--- config.mk ---
export PLATFORM = ihp-sg13g2
export DESIGN_NAME = tpp_encoder_flat
export DESIGN_NICKNAME = d
export VERILOG_FILES = /design/src/rtl/tpp_pkg.sv /design/src/rtl/tpp_encoder_if.sv /design/src/rtl/tpp_seg_timer.sv /design/src/rtl/tpp_encoder.sv /design/src/flat_wrapper.sv
export SDC_FILE = /design/constraint.sdc
export NUM_CORES = 1
export LEC_CHECK = 0
export BUFFER_PORTS_ARGS = -buffer_cell sg13g2_buf_2
export CAP_MARGIN = 20
export CORE_AREA = 20 20 135 138
export DETAILED_ROUTE_END_ITERATION = 8
export DIE_AREA = 0 0 155 158
export PLACE_DENSITY = 0.69
export SLEW_MARGIN = 20
export SYNTH_ARGS = -nofsm -noshare
export SYNTH_HDL_FRONTEND = slang
export SYNTH_SLANG_ARGS = --single-unit
--- constraint.sdc ---
create_clock -name dec_clk -period 4.9 [get_ports dec_clk]
set_input_delay 0.49 -clock dec_clk [delete_from_list [all_inputs] [get_ports dec_clk]]
set_output_delay 0.49 -clock dec_clk [all_outputs]
set_load 0.02 [all_outputs]
--- src/rtl/tpp_pkg.sv ---
// rtl/tpp_pkg.sv - shared states, symbol ranks and default constants for the TPP encoder (TPP_ENC_EOF_EN adds ST_EOF)
package tpp_pkg;

    localparam int DELIM_LEN_DEF = 24;
    localparam int LOW_W_DEF     = 6;
    localparam int EOF_LEN_DEF   = 320;
    localparam int TCAL2_MIN     = 8;

    typedef enum logic [2:0] {
        ST_IDLE,
        ST_DELIM,
        ST_TCAL1,
        ST_TCAL2,
        ST_DATA
`ifdef TPP_ENC_EOF_EN
        ,
        ST_EOF
`endif
    } tpp_state_t;

    // Line shape the segment timer produces while counting.
    typedef enum logic [1:0] {
        SEG_SHAPE,
        SEG_LOW,
        SEG_HIGH
    } seg_mode_t;

    // Gray ordering of the 2-bit data codes onto length ranks.
    function automatic logic [1:0] code_rank(input logic [1:0] code);
        case (code)
            2'b00:   return 2'd0;
            2'b01:   return 2'd1;
            2'b11:   return 2'd2;
            default: return 2'd3;
        endcase
    endfunction

endpackage

--- src/rtl/tpp_encoder_if.sv ---
// rtl/tpp_encoder_if.sv - symbol stream handshake between command assembly and the TPP encoder
interface tpp_encoder_if;
    logic [1:0] sym_data;
    logic       sym_valid;
    logic       sym_last;
    logic       sym_ready;

    modport master (
        output sym_data,
        output sym_valid,
        output sym_last,
        input  sym_ready
    );

    modport slave (
        input  sym_data,
        input  sym_valid,
        input  sym_last,
        output sym_ready
    );
endinterface

--- src/rtl/tpp_seg_timer.sv ---
// rtl/tpp_seg_timer.sv - segment down-counter that shapes the TPP line and flags the segment's last cycle
module tpp_seg_timer
    import tpp_pkg::*;
#(
    parameter int LOW_W = LOW_W_DEF
) (
    input  logic       dec_clk,
    input  logic       rst_n,
    input  logic       ld,
    input  logic [9:0] ld_len,
    input  seg_mode_t  ld_mode,
    input  logic       clr,
    output logic       dout,
    output logic       seg_last,
    output logic       seg_pre
);

    localparam logic [9:0] LOW_W10 = 10'(LOW_W);

    logic [9:0] cnt;
    seg_mode_t  mode;

    // Line level for a given remaining count: high until the final LOW_W cycles.
    function automatic logic shape(input seg_mode_t m, input logic [9:0] n);
        case (m)
            SEG_LOW:  return 1'b0;
            SEG_HIGH: return 1'b1;
            default:  return (n > LOW_W10);
        endcase
    endfunction

    // Clear to idle-high, load a new segment, or count down; dout follows the next count.
    always_ff @(posedge dec_clk or negedge rst_n) begin
        if (!rst_n) begin
            cnt  <= '0;
            mode <= SEG_HIGH;
            dout <= 1'b1;
        end else if (clr) begin
            cnt  <= '0;
            mode <= SEG_HIGH;
            dout <= 1'b1;
        end else if (ld) begin
            cnt  <= ld_len;
            mode <= ld_mode;
            dout <= shape(ld_mode, ld_len);
        end else if (cnt != '0) begin
            cnt  <= cnt - 10'd1;
            dout <= shape(mode, cnt - 10'd1);
        end
    end

    assign seg_last = (cnt == 10'd1);
    assign seg_pre  = (cnt == 10'd2);

endmodule

--- src/rtl/tpp_encoder.sv ---
// rtl/tpp_encoder.sv - TPP frame transmitter: delimiter, Tcal1, Tcal2, 2-bit data symbols (TPP_ENC_EOF_EN adds EOF hold)
module tpp_encoder
    import tpp_pkg::*;
#(
    parameter int DELIM_LEN = DELIM_LEN_DEF,
    parameter int LOW_W     = LOW_W_DEF
`ifdef TPP_ENC_EOF_EN
    ,
    parameter int EOF_LEN   = EOF_LEN_DEF
`endif
) (
    input  logic         dec_clk,
    input  logic         rst_n,
    input  logic         start,
    input  logic [8:0]   tcal1,
    input  logic [8:0]   tcal2,
    input  logic         abort,
    tpp_encoder_if.slave sym,
    output logic         dout,
    output logic         busy,
    output logic         done,
    output logic         err
);

    localparam logic [8:0] LOW_W9     = 9'(LOW_W);
    localparam logic [8:0] TCAL2_MIN9 = 9'(TCAL2_MIN);
    localparam logic [9:0] DELIM10    = 10'(DELIM_LEN);
`ifdef TPP_ENC_EOF_EN
    localparam logic [9:0] TAIL_LEN   = 10'(EOF_LEN);
`else
    localparam logic [9:0] TAIL_LEN   = 10'd1;
`endif

    tpp_state_t state;
    logic [8:0] tcal1_r;
    logic [8:0] tcal2_r;
    logic       last_r;
    logic       tail_r;

    logic       cfg_ok;
    logic       abort_act;
    logic       fetch_next;
    logic [9:0] base;
    logic [9:0] step;
    logic [9:0] sym_len;

    logic       tmr_ld;
    logic       tmr_clr;
    logic [9:0] tmr_len;
    seg_mode_t  tmr_mode;
    logic       seg_last;
    logic       seg_pre;

    assign cfg_ok    = (tcal2 >= TCAL2_MIN9) && (tcal1 > tcal2) && (tcal2 > LOW_W9);
    assign abort_act = abort && (state != ST_IDLE);

    // Data symbols sit between the decoder pivots: base plus rank steps of tcal2/4.
    assign base    = {3'b000, tcal1_r[8:2]} + {4'b0000, tcal2_r[8:3]};
    assign step    = {3'b000, tcal2_r[8:2]};
    assign sym_len = base + step * {8'd0, code_rank(sym.sym_data)};

    // The next cycle is a fetch cycle when a symbol-requesting segment is one count from its end.
    assign fetch_next = seg_pre && ((state == ST_TCAL2) ||
                                    ((state == ST_DATA) && !last_r && !tail_r));

    // Segment timer commands derived from the current state and segment end.
    always_comb begin
        tmr_ld   = 1'b0;
        tmr_clr  = 1'b0;
        tmr_len  = '0;
        tmr_mode = SEG_SHAPE;
        if (abort_act) begin
            tmr_clr = 1'b1;
        end else begin
            case (state)
                ST_IDLE: begin
                    if (start && cfg_ok) begin
                        tmr_ld   = 1'b1;
                        tmr_len  = DELIM10;
                        tmr_mode = SEG_LOW;
                    end
                end
                ST_DELIM: begin
                    if (seg_last) begin
                        tmr_ld  = 1'b1;
                        tmr_len = {1'b0, tcal1_r};
                    end
                end
                ST_TCAL1: begin
                    if (seg_last) begin
                        tmr_ld  = 1'b1;
                        tmr_len = {1'b0, tcal2_r};
                    end
                end
                ST_TCAL2: begin
                    if (seg_last) begin
                        tmr_ld  = sym.sym_valid;
                        tmr_clr = !sym.sym_valid;
                        tmr_len = sym_len;
                    end
                end
                ST_DATA: begin
                    if (seg_last) begin
                        if (tail_r) begin
                            tmr_clr = 1'b1;
                        end else if (last_r) begin
                            tmr_ld   = 1'b1;
                            tmr_len  = TAIL_LEN;
                            tmr_mode = SEG_HIGH;
                        end else begin
                            tmr_ld  = sym.sym_valid;
                            tmr_clr = !sym.sym_valid;
                            tmr_len = sym_len;
                        end
                    end
                end
`ifdef TPP_ENC_EOF_EN
                ST_EOF: begin
                    if (seg_last) begin
                        tmr_clr = 1'b1;
                    end
                end
`endif
                default: tmr_clr = 1'b1;
            endcase
        end
    end

    tpp_seg_timer #(
        .LOW_W (LOW_W)
    ) u_seg_timer (
        .dec_clk  (dec_clk),
        .rst_n    (rst_n),
        .ld       (tmr_ld),
        .ld_len   (tmr_len),
        .ld_mode  (tmr_mode),
        .clr      (tmr_clr),
        .dout     (dout),
        .seg_last (seg_last),
        .seg_pre  (seg_pre)
    );

    // Frame sequencer with registered busy/done/err/sym_ready; abort overrides everything.
    always_ff @(posedge dec_clk or negedge rst_n) begin
        if (!rst_n) begin
            state         <= ST_IDLE;
            busy          <= 1'b0;
            done          <= 1'b0;
            err           <= 1'b0;
            sym.sym_ready <= 1'b0;
            tcal1_r       <= '0;
            tcal2_r       <= '0;
            last_r        <= 1'b0;
            tail_r        <= 1'b0;
        end else begin
            done          <= 1'b0;
            err           <= 1'b0;
            sym.sym_ready <= 1'b0;
            if (abort_act) begin
                state  <= ST_IDLE;
                busy   <= 1'b0;
                tail_r <= 1'b0;
            end else begin
                sym.sym_ready <= fetch_next;
                case (state)
                    ST_IDLE: begin
                        if (start) begin
                            if (cfg_ok) begin
                                tcal1_r <= tcal1;
                                tcal2_r <= tcal2;
                                last_r  <= 1'b0;
                                tail_r  <= 1'b0;
                                busy    <= 1'b1;
                                state   <= ST_DELIM;
                            end else begin
                                err <= 1'b1;
                            end
                        end
                    end
                    ST_DELIM: if (seg_last) state <= ST_TCAL1;
                    ST_TCAL1: if (seg_last) state <= ST_TCAL2;
                    ST_TCAL2: begin
                        if (seg_last) begin
                            if (sym.sym_valid) begin
                                last_r <= sym.sym_last;
                                state  <= ST_DATA;
                            end else begin
                                err   <= 1'b1;
                                busy  <= 1'b0;
                                state <= ST_IDLE;
                            end
                        end
                    end
                    ST_DATA: begin
                        if (seg_last) begin
                            if (tail_r) begin
                                tail_r <= 1'b0;
                                done   <= 1'b1;
                                busy   <= 1'b0;
                                state  <= ST_IDLE;
                            end else if (last_r) begin
`ifdef TPP_ENC_EOF_EN
                                state  <= ST_EOF;
`else
                                tail_r <= 1'b1;
`endif
                            end else if (sym.sym_valid) begin
                                last_r <= sym.sym_last;
                            end else begin
                                err   <= 1'b1;
                                busy  <= 1'b0;
                                state <= ST_IDLE;
                            end
                        end
                    end
`ifdef TPP_ENC_EOF_EN
                    ST_EOF: begin
                        if (seg_last) begin
                            done  <= 1'b1;
                            busy  <= 1'b0;
                            state <= ST_IDLE;
                        end
                    end
`endif
                    default: begin
                        busy  <= 1'b0;
                        state <= ST_IDLE;
                    end
                endcase
            end
        end
    end

endmodule

--- src/flat_wrapper.sv ---
// flat-port wrapper written by rule: the top's interface ports become plain ports
module tpp_encoder_flat import tpp_pkg::*;
#(
    parameter int DELIM_LEN = DELIM_LEN_DEF,
    parameter int LOW_W     = LOW_W_DEF

)
  (dec_clk, rst_n, start, tcal1, tcal2, abort, dout, busy, done, err, sym_sym_data, sym_sym_valid, sym_sym_last, sym_sym_ready);
  tpp_encoder_if sym_i ();
  input  logic dec_clk;
  input  logic rst_n;
  input  logic start;
  input  logic [8:0] tcal1;
  input  logic [8:0] tcal2;
  input  logic abort;
  output logic dout;
  output logic busy;
  output logic done;
  output logic err;
  input wire logic [$bits(sym_i.sym_data)-1:0] sym_sym_data;
  input wire logic [$bits(sym_i.sym_valid)-1:0] sym_sym_valid;
  input wire logic [$bits(sym_i.sym_last)-1:0] sym_sym_last;
  output wire logic [$bits(sym_i.sym_ready)-1:0] sym_sym_ready;
  assign sym_i.sym_data = sym_sym_data;
  assign sym_i.sym_valid = sym_sym_valid;
  assign sym_i.sym_last = sym_sym_last;
  assign sym_sym_ready = sym_i.sym_ready;
  tpp_encoder #(.DELIM_LEN(DELIM_LEN), .LOW_W(LOW_W)) u_core (.dec_clk(dec_clk), .rst_n(rst_n), .start(start), .tcal1(tcal1), .tcal2(tcal2), .abort(abort), .sym(sym_i), .dout(dout), .busy(busy), .done(done), .err(err));
endmodule
# Yosys cells after proc, flatten, opt, wreduce, memory -nomap -nowiden
# Index checks and enable logic that the tools add are counted.
[totals]
reg_bits = 40
input_bits = 26
word_cells = 164
[op_classes]
addsub = 3
n_mul = 1
n_lt_le_gt_ge = 5
eq_ne = 27
n_mux = 89
bitwise_logic = 1
n_reduce_logical = 26
[ops]
columns = ["cell", "count"]
rows = [
  ["two-way mux 10 bit", 8],
  ["one-hot mux 10 bit (5 select lines)", 1],
  ["two-way mux 1 bit", 49],
  ["two-way mux 3 bit", 11],
  ["greater-than comparator 10 x 3 -> 1 bit (second input constant)", 2],
  ["two-way mux 9 bit", 2],
  ["AND reduction 8 bit", 2],
  ["inequality test 3 x 1 -> 1 bit (second input constant)", 5],
  ["one-hot mux 3 bit (5 select lines)", 1],
  ["two-way mux 2 bit", 6],
  ["nonzero test 3 bit", 4],
  ["adder 10 bit", 1],
  ["equality test 10 x 1 -> 1 bit (second input constant)", 1],
  ["equality test 10 x 2 -> 1 bit (second input constant)", 1],
  ["nonzero test 10 bit", 1],
  ["subtractor 10 x 1 -> 10 bit (second input constant)", 1],
  [">= comparator 9 x 4 -> 1 bit (second input constant)", 1],
  ["greater-than comparator 9 x 3 -> 1 bit (second input constant)", 1],
  ["greater-than comparator 9 bit", 1],
  ["multiplier 7 x 2 -> 9 bit", 1],
  ["one-hot mux 1 bit (3 select lines)", 3],
  ["adder 7 x 6 -> 8 bit", 1],
  ["inequality test 2 x 1 -> 1 bit (second input constant)", 4],
  ["one-hot mux 1 bit (4 select lines)", 2],
  ["24 further kinds", 42],
]

# Depth between registers and ports, before layout
# Gate-level depths: netlist (run 1).
[depth]
depth_word = 13
mapped_depth = 14
mapped_depth_nobuf = 11

# Cells and area by module
# A second synthesis (run 1) with hierarchy kept.
[unflattened]
hier_cells = 534
hier_area_um2 = 6986.4
[by_module_without_submodules]
columns = ["mod", "instances", "cells_each", "area_per_inst_um2", "seq_area_each_um2"]
rows = [
  ["tpp_encoder", 1, 433, 5491.4, 1322.7],
  ["tpp_seg_timer", 1, 101, 1495.0, 636.9],
]

# Worst setup path after synthesis (run 1)
# OpenSTA, ideal clock, no wires.
[synth_timing]
path_kind = "in2reg"
from = "input sym_sym_data[1]"
to = "register u_core.u_seg_timer.dout"
setup_ps = 130
t_arrival_ps = 2016
t_required_ps = 4770
slack_ps = 2753
path_stages = 11
n_path_buf = 2
cell_sequence = "buf_4 -> buf_4 -> mux2_1 -> a21o_1 -> a221oi_1 -> or4_1 -> and4_1 -> nand4_1 -> nor4_2 -> nand4_1 -> a22oi_1"
[synth_via]
elab_chain_cells = 13
elab_cells_between_ends = 16
cone_classes = "add/sub: 1; mul: 1; order compare: 1; eq/ne: 2; mux: 10; reduce/logical: 1"
[synth_lines]
columns = ["item", "line_no", "source"]
rows = [
  ["from (decl)", "flat_wrapper.sv:20", "input wire logic [$bits(sym_i.sym_data)-1:0] sym_sym_data;"],
  ["equality test 2 bit (tied with other cells)", "tpp_pkg.sv:30", "case (code)"],
  ["one-hot mux 2 bit (3 select lines) *", "tpp_pkg.sv:30", ""],
  ["multiplier 7 x 2 -> 9 bit *", "tpp_encoder.sv:60", "assign sym_len = base + step * {8'd0, code_rank(sym.sym_data)};"],
  ["adder 10 bit *", "tpp_encoder.sv:60", ""],
  ["two-way mux 10 bit", "tpp_encoder.sv:106", "end else if (last_r) begin"],
  ["two-way mux 10 bit", "tpp_encoder.sv:104", "if (tail_r) begin"],
  ["two-way mux 10 bit", "tpp_encoder.sv:103", "if (seg_last) begin"],
  ["one-hot mux 10 bit (5 select lines) *", "tpp_encoder.sv:75", "case (state)"],
  ["two-way mux 10 bit *", "tpp_encoder.sv:72", "if (abort_act) begin"],
  ["greater-than comparator 10 x 3 -> 1 bit *", "tpp_seg_timer.sv:28", "default: return (n > LOW_W10);"],
  ["one-hot mux 1 bit (2 select lines) *", "tpp_seg_timer.sv:25", "case (m)"],
  ["two-way mux 1 bit *", "tpp_seg_timer.sv:42", "end else if (ld) begin"],
  ["two-way mux 1 bit *", "tpp_seg_timer.sv:38", "end else if (clr) begin"],
  ["to (signal assigned)", "tpp_seg_timer.sv:45", "dout <= shape(ld_mode, ld_len);"],
  ["to (signal assigned)", "tpp_seg_timer.sv:48", "dout <= shape(mode, cnt - 10'd1);"],
  ["to (decl)", "tpp_seg_timer.sv:13", "output logic dout,"],
]
# Every way passes the cells marked *; elsewhere a longest branch is shown, timed or not.
# A chain may end at the register's enable or synchronous reset.

# Worst setup path after layout (run 1)
[layout_timing]
from = "register u_core.tcal2_r[4]"
to = "register u_core.u_seg_timer.dout"
[layout_via]
elab_chain_cells = 11
elab_cells_between_ends = 14
cone_classes = "add/sub: 2; mul: 1; order compare: 1; mux: 10"
[layout_lines]
columns = ["item", "line_no", "source"]
rows = [
  ["from (decl)", "tpp_encoder.sv:36", "logic [8:0] tcal2_r;"],
  ["from (signal assigned)", "tpp_encoder.sv:170", "tcal2_r <= tcal2;"],
  ["multiplier 7 x 2 -> 9 bit / adder 7 x 6 -> 8 bit (equally long branches)", "tpp_encoder.sv:60, tpp_encoder.sv:58", ""],
  ["adder 10 bit", "tpp_encoder.sv:60", ""],
  ["two-way mux 10 bit", "tpp_encoder.sv:106", ""],
  ["two-way mux 10 bit", "tpp_encoder.sv:104", ""],
  ["two-way mux 10 bit", "tpp_encoder.sv:103", ""],
  ["one-hot mux 10 bit (5 select lines) *", "tpp_encoder.sv:75", ""],
  ["two-way mux 10 bit *", "tpp_encoder.sv:72", ""],
  ["greater-than comparator 10 x 3 -> 1 bit *", "tpp_seg_timer.sv:28", ""],
  ["one-hot mux 1 bit (2 select lines) *", "tpp_seg_timer.sv:25", ""],
  ["two-way mux 1 bit *", "tpp_seg_timer.sv:42", ""],
  ["two-way mux 1 bit *", "tpp_seg_timer.sv:38", ""],
]
# Marked as above.

==> results of run 1 <==
## worst max-delay path: stages (launching register included)
cell      delay [ps]
dfrbpq_1         200
buf_1            130
buf_1            150
nand3_1           70
nand4_1          240
a21o_1           200
xnor2_1          180
nand2_1          110
nor2b_1           90
a221oi_1         430
a221oi_1         170
a221oi_1         220
nand4_1          130
a22oi_1           90
## kinds of logic (layout without fill, tap and decap cells)
| logic type | after synthesis | count (layout) | share of synthesized area |
|---|---|---|---|
| simple gates | 250 | 250 | 0.316 |
| compound gates | 141 | 141 | 0.213 |
| buf+inv | 76 | 104 | 0.101 |
| flops | 40 | 40 | 0.277 |
| xor+xnor | 23 | 23 | 0.0472 |
| mux | 18 | 18 | 0.0462 |
## final cells by class
class | instances | area [um2] | area share
clock buffers | 9 | 131 | 0.0182
inverters | 30 | 172 | 0.0240
multi-input cells | 432 | 4400 | 0.612
flip-flops and latches | 40 | 1960 | 0.273
repair buffers | 65 | 526 | 0.0732
## state kept, by name, indices dropped and copies added (netlist names)
| name | cells |
|---|---|
| u_core.state | 3 |
| u_core.u_seg_timer.cnt | 10 |
| u_core.tail_r | 1 |
| u_core.u_seg_timer.mode | 2 |
| u_core.done | 1 |
| u_core.busy | 1 |
| u_core.tcal2_r | 9 |
| u_core.u_seg_timer.dout | 1 |
| u_core.tcal1_r | 9 |
| u_core.sym.sym_ready | 1 |
| u_core.last_r | 1 |
| u_core.err | 1 |
## cells in the final DEF (no fill, tap or decap), types with 4 or more instances in the layout
cell and count:
nand3b_1 6, nand3_1 24, a21o_1 19, buf_4 9
a221oi_1 21, nand4_1 13, and3_1 4, o21ai_1 46
nor2b_1 14, xor2_1 10, a21oi_1 34, nor3_1 25
inv_1 27, and2_1 14, nand2b_1 22, dfrbpq_1 40
and4_1 5, nor2_1 41, or2_1 10, nor4_1 5
a22oi_1 20, xnor2_1 13, nand2_1 58, mux2_1 18
buf_2 30, buf_1 35
## through the flow
step / hold WS [ps] / area [um2]
after floorplan: 264 / 7070
after global placement: 283 / 7050
after detailed placement: 286 / 7050
after CTS: 301 / 7190
after global routing: 316 / 7190
final: 301 / 7190
## layer usage
layer   track usage  up-vias  share of wire
Metal1            -     2011              -
Metal2        0.225     1898           0.53
Metal3        0.125      148           0.42
Metal4      0.00213        0          0.052
Metal5            0        -              0
## path summary, 6_finish.rpt
check / to / depth (start not counted)
setup / recovery: u_core.u_seg_timer.dout / 13
hold / removal: u_core.u_seg_timer.mode[1] / 2
setup reg to reg: u_core.u_seg_timer.dout / 13
hold reg to reg: u_core.u_seg_timer.mode[1] / 2
max in group asynchronous: u_core.tcal2_r[8] / 4
min in group asynchronous: u_core.state[2] / 1
## report_power, final
group	internal, mW	switching [mW]
clock network	0.0675	0.0778
logic	0.429	0.632
registers	0.620	0.0904
total	1.12	0.800
==> results by group, run 1 <==
Routing
  • Metal4 wire length: 788 um
  • Metal3 WL: 6300 um
  • Vias per std cell: slightly above 7
  • Detailed Route WL: 15100 um
  • Pre-Repair DR Iteration Count: 5
  • Drt drc: 0
  • DRT iter0 DRCs: 270
  • ANT nets after route: 0
  • DR vias: 4057
  • DR WL/cell: 26.2 um
  • WL Metal2: 8000 um

Finish
  • Final Util: 0.552
  • # fillers: just under 800
  • Area growth syn-to-layout: 1.67%
  • Share of cells above drive strength 1: 0.0816
  • Post-Layout Cell Count: 576
  • N_diodes: 0
  • Fin nets: between 600 and 700

Synth
  • Mapped Area: 0.00707 mm2
  • Count leader, synth: nand2_1
  • Post-synth top area cell: dfrbpq_1
  • Post-synth top area share: 0.277
  • Library cells used by synthesis: 37
  • Sequential area share after synthesis: 0.277
  • Post-synth top cells: 58 x nand2_1, 46 x o21ai_1, 41 x nor2_1, 40 x dfrbpq_1, 34 x a21oi_1
  • Net Count, Synth: 574
  • Mapped Avg Cell Area: 12.9 um2
  • Synth warnings: 1
  • Ranking of synthesized cells by area: dfrbpq_1 28%, nand2_1 6.0%, o21ai_1 5.9%
  • Seq cells post-synth: 40
  • Ys flop type: dfrbpq_1
  • Post-Synthesis Cells: 548

Global routing
  • Total GRT Usage: 0.0845
  • Total grt overflow: 0
  • Initial antenna violation count: 0
  • Largest net degree at the start of global routing: 9
  • First-pass GRT wire length: 23700 um
  • Vias in the first global route: 3895

STA
  • Rel. slew slack: 0.744
  • Max Clock Skew: 5.29 ps
  • Fmax: 389 MHz
  • Max-fanout violation count: 0
  • Sum Neg Setup Slack: 0 ps
  • Slew Viols, Final: 0
  • Final Hold Viols: 0
  • Worst-Margin Slew: 641 ps
  • Tcrit/Tclk final: 0.525
  • Final Critical Period: 2570 ps
  • Setup violations, final: 0
  • Slack of the critical path: between 2000 and 2500 ps
  • RSZ-0062 raised after global routing: false

Clock tree
  • Clock root buffer: buf_4
  • CTS tree: built
  • CTS sink count: 40
  • H-tree Lvls: 3
  • Gates resized, CTS repair: 0
  • Reg clk slew, reported paths: 50 ps
  • Hold Buf Count CTS: 0
  • Latest clock arrival within the worst-skew pair: 220 ps
  • Post-CTS Setup Repair Bufs: 0
  • CTS max path bufs: 2
  • Num CTS Buffers: 9

Setup path
  • Worst Setup Start Kind: register
  • Critical path arrival: 2660 ps
  • Critical Path RT: 4990 ps
  • Crit path launch: u_core.tcal2_r[4]
  • Worst setup path category: register to register
  • Critical R2R Launch: u_core.tcal2_r[4]
  • CP endpoint kind: register
  • Flop-to-flop setup slack: around 2300 ps
  • Critical path peak fanout: 7

Placement
  • Worst slack, placed: 2150 ps
  • Placed insts: 567
  • Final HPWL DP: ~12000 um
  • IO Port Bufs: 30
  • Final GP Congestion: 0.498

Floorplanning
  • Core box area: between 0.01 and 0.015 mm2
  • Row count: 30
  • Starting density of the core: 0.543
  • IO Count: 31
  • Die Ht: 158 um
  • Die area: 0.0245 mm2
  • Tap cells: 0
  • Die width: 155 um

Power and ir drop
  • PwrDens: 267 mW/mm2
  • Maximum VDD drop: 4.91 mV
  • Pwr Total: 1.92 mW
  • Leakage: 388 nW

Run status
  • Status: completed

Job
  • MaxCap Viol Count: 0

Hold path
  • Worst hold start: u_core.u_seg_timer.mode[1]
  • HP Class: register to register
(Power assumes the default switching activity.)
==> inputs of run 2 (changes only) <==
--- a/config.mk
+++ b/config.mk
@@ -5,12 +5,13 @@
 export SDC_FILE = /design/constraint.sdc
 export NUM_CORES = 1
 export LEC_CHECK = 0
+export ABC_AREA = 1
 export BUFFER_PORTS_ARGS = -buffer_cell sg13g2_buf_2
 export CAP_MARGIN = 20
-export CORE_AREA = 20 20 135 138
+export CORE_AREA = 20 20 125 128
 export DETAILED_ROUTE_END_ITERATION = 8
-export DIE_AREA = 0 0 155 158
-export PLACE_DENSITY = 0.69
+export DIE_AREA = 0 0 145 148
+export PLACE_DENSITY = 0.73
 export SLEW_MARGIN = 20
 export SYNTH_ARGS = -nofsm -noshare
 export SYNTH_HDL_FRONTEND = slang
==> constraint.sdc (replaced) <==
create_clock -name dec_clk -period 2.2 [get_ports dec_clk]
set_input_delay 0.22 -clock dec_clk [delete_from_list [all_inputs] [get_ports dec_clk]]
set_output_delay 0.22 -clock dec_clk [all_outputs]
set_load 0.02 [all_outputs]
==> run 2 against run 1 <==
Net effect:
- core utilization grew 3.9 points
- maximum frequency grew 27%
- total power grew 92%
- synthesized area shrank 16%
- hold slack lost 110 ps
- largest cell class unchanged
- highest routed layer unchanged
==> results by group, run 2 <==
Run status
  • Status: completed (unchanged)

STA
  • Hold Slack: 187 ps (was 301 ps)
  • Slew Viols, Final: 0 (unchanged)
  • Final Hold Viols: 0 (unchanged)
  • Sum Neg Setup Slack: 0 ps (unchanged)
  • Setup violations, final: 0 (unchanged)
  • Worst-Margin Slew: 244 ps (was 641 ps)
  • Max-fanout violation count: 0 (unchanged)
  • Rel. slew slack: 0.903 (was 0.744)
  • Fmax: 494 MHz (was 389 MHz)
  • Max Clock Skew: 9.54 ps (was 5.29 ps)
  • Tcrit/Tclk final: 0.920 (was 0.525)
  • Final Critical Period: 2020 ps (was 2570 ps)

Setup path
  • Critical Path RT: 2300 ps (was 4990 ps)
  • CP Buf/Inv Count: 2 (unchanged)
  • Worst Setup Start Kind: register (unchanged)
  • Critical path arrival: 2130 ps (was 2660 ps)
  • Critical path depth: 21 (was 13)
  • Critical path peak fanout: 8 (was 7)
  • CP peak stage delay: 230 ps (was 430 ps)
  • Family with the most delay on the worst path: simple AND/OR/NAND/NOR gates (was compound AO/OA/AOI/OAI gates)
  • CP max stage cell: dfrbpq_2 (was a221oi_1)
  • Most frequent CP cell: nand2_2 (was a221oi_1)
  • Worst r2r path cells: 21 (was 13)
  • Worst setup path category: register to register (unchanged)
  • Critical R2R Launch: u_core.tcal2_r[4] (unchanged)
  • Crit path launch: u_core.tcal2_r[4] (unchanged)
  • Flop-to-flop setup slack: 180 ps (was 2330 ps)
  • CP endpoint kind: register (unchanged)
  • Crit-path cells: buf_1, xnor2_1, xor2_1, inv_1, nand2_1, a21oi_1, o21ai_1, nand2_2, nand2_2, nand2_2, nand3_1, nand3_1, nand2_2, nand2_2, nand2_2, nand2_2, a21oi_2, nand2_2, nand2_2, nand2_2, a21oi_2 (was buf_1, buf_1, nand3_1, nand4_1, a21o_1, xnor2_1, nand2_1, nor2b_1, a221oi_1, a221oi_1, a221oi_1, nand4_1, a22oi_1)

Synth
  • Net Count, Synth: 510 (was 574)
  • Mapped Area: 0.00591 mm2 (was 0.00707 mm2)
  • Mapped Avg Cell Area: 12.2 um2 (was 12.9 um2)
  • Count leader, synth: nand2_1 (unchanged)
  • Sequential area share after synthesis: 0.332 (was 0.277)
  • Post-synth top area cell: dfrbpq_1 (unchanged)
  • Post-Synthesis Cells: 484 (was 548)
  • Ranking of synthesized cells by area: dfrbpq_1 33%, nand2_1 12%, o21ai_1 6.9% (was dfrbpq_1 28%, nand2_1 6.0%, o21ai_1 5.9%)
  • Library cells used by synthesis: 29 (was 37)
  • Post-synth top area share: 0.332 (was 0.277)
  • Seq cells post-synth: 40 (unchanged)
  • Synth warnings: 1 (unchanged)
  • Post-synth top cells: 97 x nand2_1, 68 x inv_1, 45 x o21ai_1, 40 x dfrbpq_1, 36 x nor2_1 (was 58 x nand2_1, 46 x o21ai_1, 41 x nor2_1, 40 x dfrbpq_1, 34 x a21oi_1)
  • Ys flop type: dfrbpq_1 (unchanged)

Routing
  • Metal4 wire length: 262 um (was 788 um)
  • Metal3 WL: 4550 um (was 6300 um)
  • WL Metal2: 5810 um (was 8000 um)
  • DR vias: 3110 (was 4057)
  • ANT nets after route: 0 (unchanged)
  • Vias per std cell: 5.78 (was 7.04)
  • DRT iter0 DRCs: 159 (was 270)
  • DR WL/cell: 19.7 um (was 26.2 um)
  • Drt drc: 0 (unchanged)
  • Pre-Repair DR Iteration Count: 4 (was 5)
  • Detailed Route WL: 10600 um (was 15100 um)

Floorplanning
  • Tap cells: 0 (unchanged)
  • Die width: 145 um (was 155 um)
  • Core box area: 0.0107 mm2 (was 0.0130 mm2)
  • Die area: 0.0215 mm2 (was 0.0245 mm2)
  • IO Count: 31 (unchanged)
  • Die Ht: 148 um (was 158 um)
  • Row count: 27 (was 30)
  • Starting density of the core: 0.554 (was 0.543)

Finish
  • Sequential Area: 0.00197 mm2 (was 0.00196 mm2)
  • Footprint of the multi-input gates: 0.00331 mm2 (was 0.00440 mm2)
  • Most common cell after layout, fill and taps aside: nand2_1 (unchanged)
  • Biggest register: u_core.u_seg_timer.cnt (unchanged)
  • # fillers: 644 (was 774)
  • N_diodes: 0 (unchanged)
  • Most frequent cells in the layout: 97 x nand2_1, 68 x inv_1, 45 x o21ai_1 (was 58 x nand2_1, 46 x o21ai_1, 41 x nor2_1)
  • Regs by FF count: u_core.u_seg_timer.cnt: 10 flops, u_core.tcal1_r: 9 flops, u_core.tcal2_r: 9 flops (unchanged)
  • Fin nets: 566 (was 604)
  • Share of cells above drive strength 1: 0.162 (was 0.0816)
  • Area growth syn-to-layout: 6.78% (was 1.67%)
  • Post-Layout Cell Count: 538 (was 576)
  • Final Util: 0.591 (was 0.552)
  • Max reg flops: 10 (unchanged)

Global routing
  • Total grt overflow: 0 (unchanged)
  • First-pass GRT wire length: 17200 um (was 23700 um)
  • Initial antenna violation count: 0 (unchanged)
  • Largest net degree at the start of global routing: 9 (unchanged)
  • Total GRT Usage: 0.0681 (was 0.0845)
  • Vias in the first global route: 3154 (was 3895)

Job
  • MaxCap Viol Count: 0 (unchanged)

Hold path
  • HP Class: primary input to register (was register to register)
  • Hold Crit Depth: 3 (was 2)
  • Worst hold start: sym_sym_valid (was u_core.u_seg_timer.mode[1])

Power and ir drop
  • Leakage: 295 nW (was 388 nW)
  • Maximum VDD drop: 5.69 mV (was 4.91 mV)
  • PwrDens: 583 mW/mm2 (was 267 mW/mm2)
  • Pwr Total: 3.68 mW (was 1.92 mW)

Placement
  • Placed insts: 520 (was 567)
  • IO Port Bufs: 30 (unchanged)
  • Final GP Congestion: 0.490 (was 0.498)
  • Final HPWL DP: 8560 um (was 12100 um)

Clock tree
  • CTS tree: built (unchanged)
  • H-tree Lvls: 3 (unchanged)
  • Latest clock arrival within the worst-skew pair: 230 ps (was 220 ps)
  • CTS max path bufs: 2 (unchanged)
  • Clock root buffer: buf_4 (unchanged)
  • Num CTS Buffers: 9 (unchanged)
  • CTS sink count: 40 (unchanged)
  • Reg clk slew, reported paths: 50 ps (about the same)
## run 2: cell count changes after synthesis, sizes merged, moves of 9 or more
cell	previous run	this run
inv	30	71
or2	10	0
a21o	19	4
nor3	26	8
mux2	18	3
nor2b	15	6
a221oi	21	1
nand2b	22	11
buf	46	15
and2	14	5
nand2	58	126
## run 2: report_power, final
group          switching [mW]  internal [mW]  total (mW)
logic                    1.10          0.717        1.81
registers               0.177           1.38        1.56
clock network           0.160          0.150       0.310
## run 2: cell type report
| type | instances | share of cell area |
|---|---|---|
| flip-flops and latches | 40 | 0.312 |
| repair buffers | 60 | 0.0802 |
| multi-input cells | 358 | 0.525 |
| inverters | 71 | 0.0621 |
| clock buffers | 9 | 0.0207 |
## run 2: repair_timing
| action | CTS | global route |
|---|---|---|
| hold buffers | 0 | 0 |
| endpoints found under the setup margin | 0 | 2 |
| setup buffers | 0 | 9 |
| gates resized for setup | 0 | 5 |
## run 2: cell families after synthesis
logic type,share of synthesized area
and+or+nand+nor,0.333
AOI/OAI and AO/OA,0.160
buffers and inverters,0.108
DFF,0.332
xor gates and xnor gates,0.0589
muxes,0.00921
## run 2: worst paths after layout
kind / endpoint
max in group asynchronous: u_core.u_seg_timer.dout
hold reg to reg: u_core.tcal2_r[1]
setup / recovery: u_core.u_seg_timer.dout
min in group asynchronous: u_core.tcal2_r[3]
setup reg to reg: u_core.u_seg_timer.dout
hold / removal: u_core.state[2]
## run 2: per-layer routing
| layer | GRT usage | vias up | part of all wire |
|---|---|---|---|
| Metal5 | 0 | - | 0 |
| Metal4 | 0 | 0 | 0.025 |
| Metal3 | 0.107 | 59 | 0.43 |
| Metal2 | 0.175 | 1353 | 0.55 |
| Metal1 | - | 1698 | - |
## run 2: through the flow
step | worst slack (ps) | area (um2)
2_1_floorplan | 391 | 5910
3_3_place_gp | 184 | 6110
3_5_place_dp | 89.9 | 6110
4_1_cts | 171 | 6240
5_1_grt | -7.82 | 6310
6_report | 175 | 6310
## run 2: worst register-to-register path, delay by kind of cell, from the launching register on
kind | cells | stage delay, ps
AOI/OAI and AO/OA | 4 | 390
buffers and inverters | 2 | 150
and+or+nand+nor | 13 | 890
DFF | 1 | 230
xor gates and xnor gates | 2 | 250
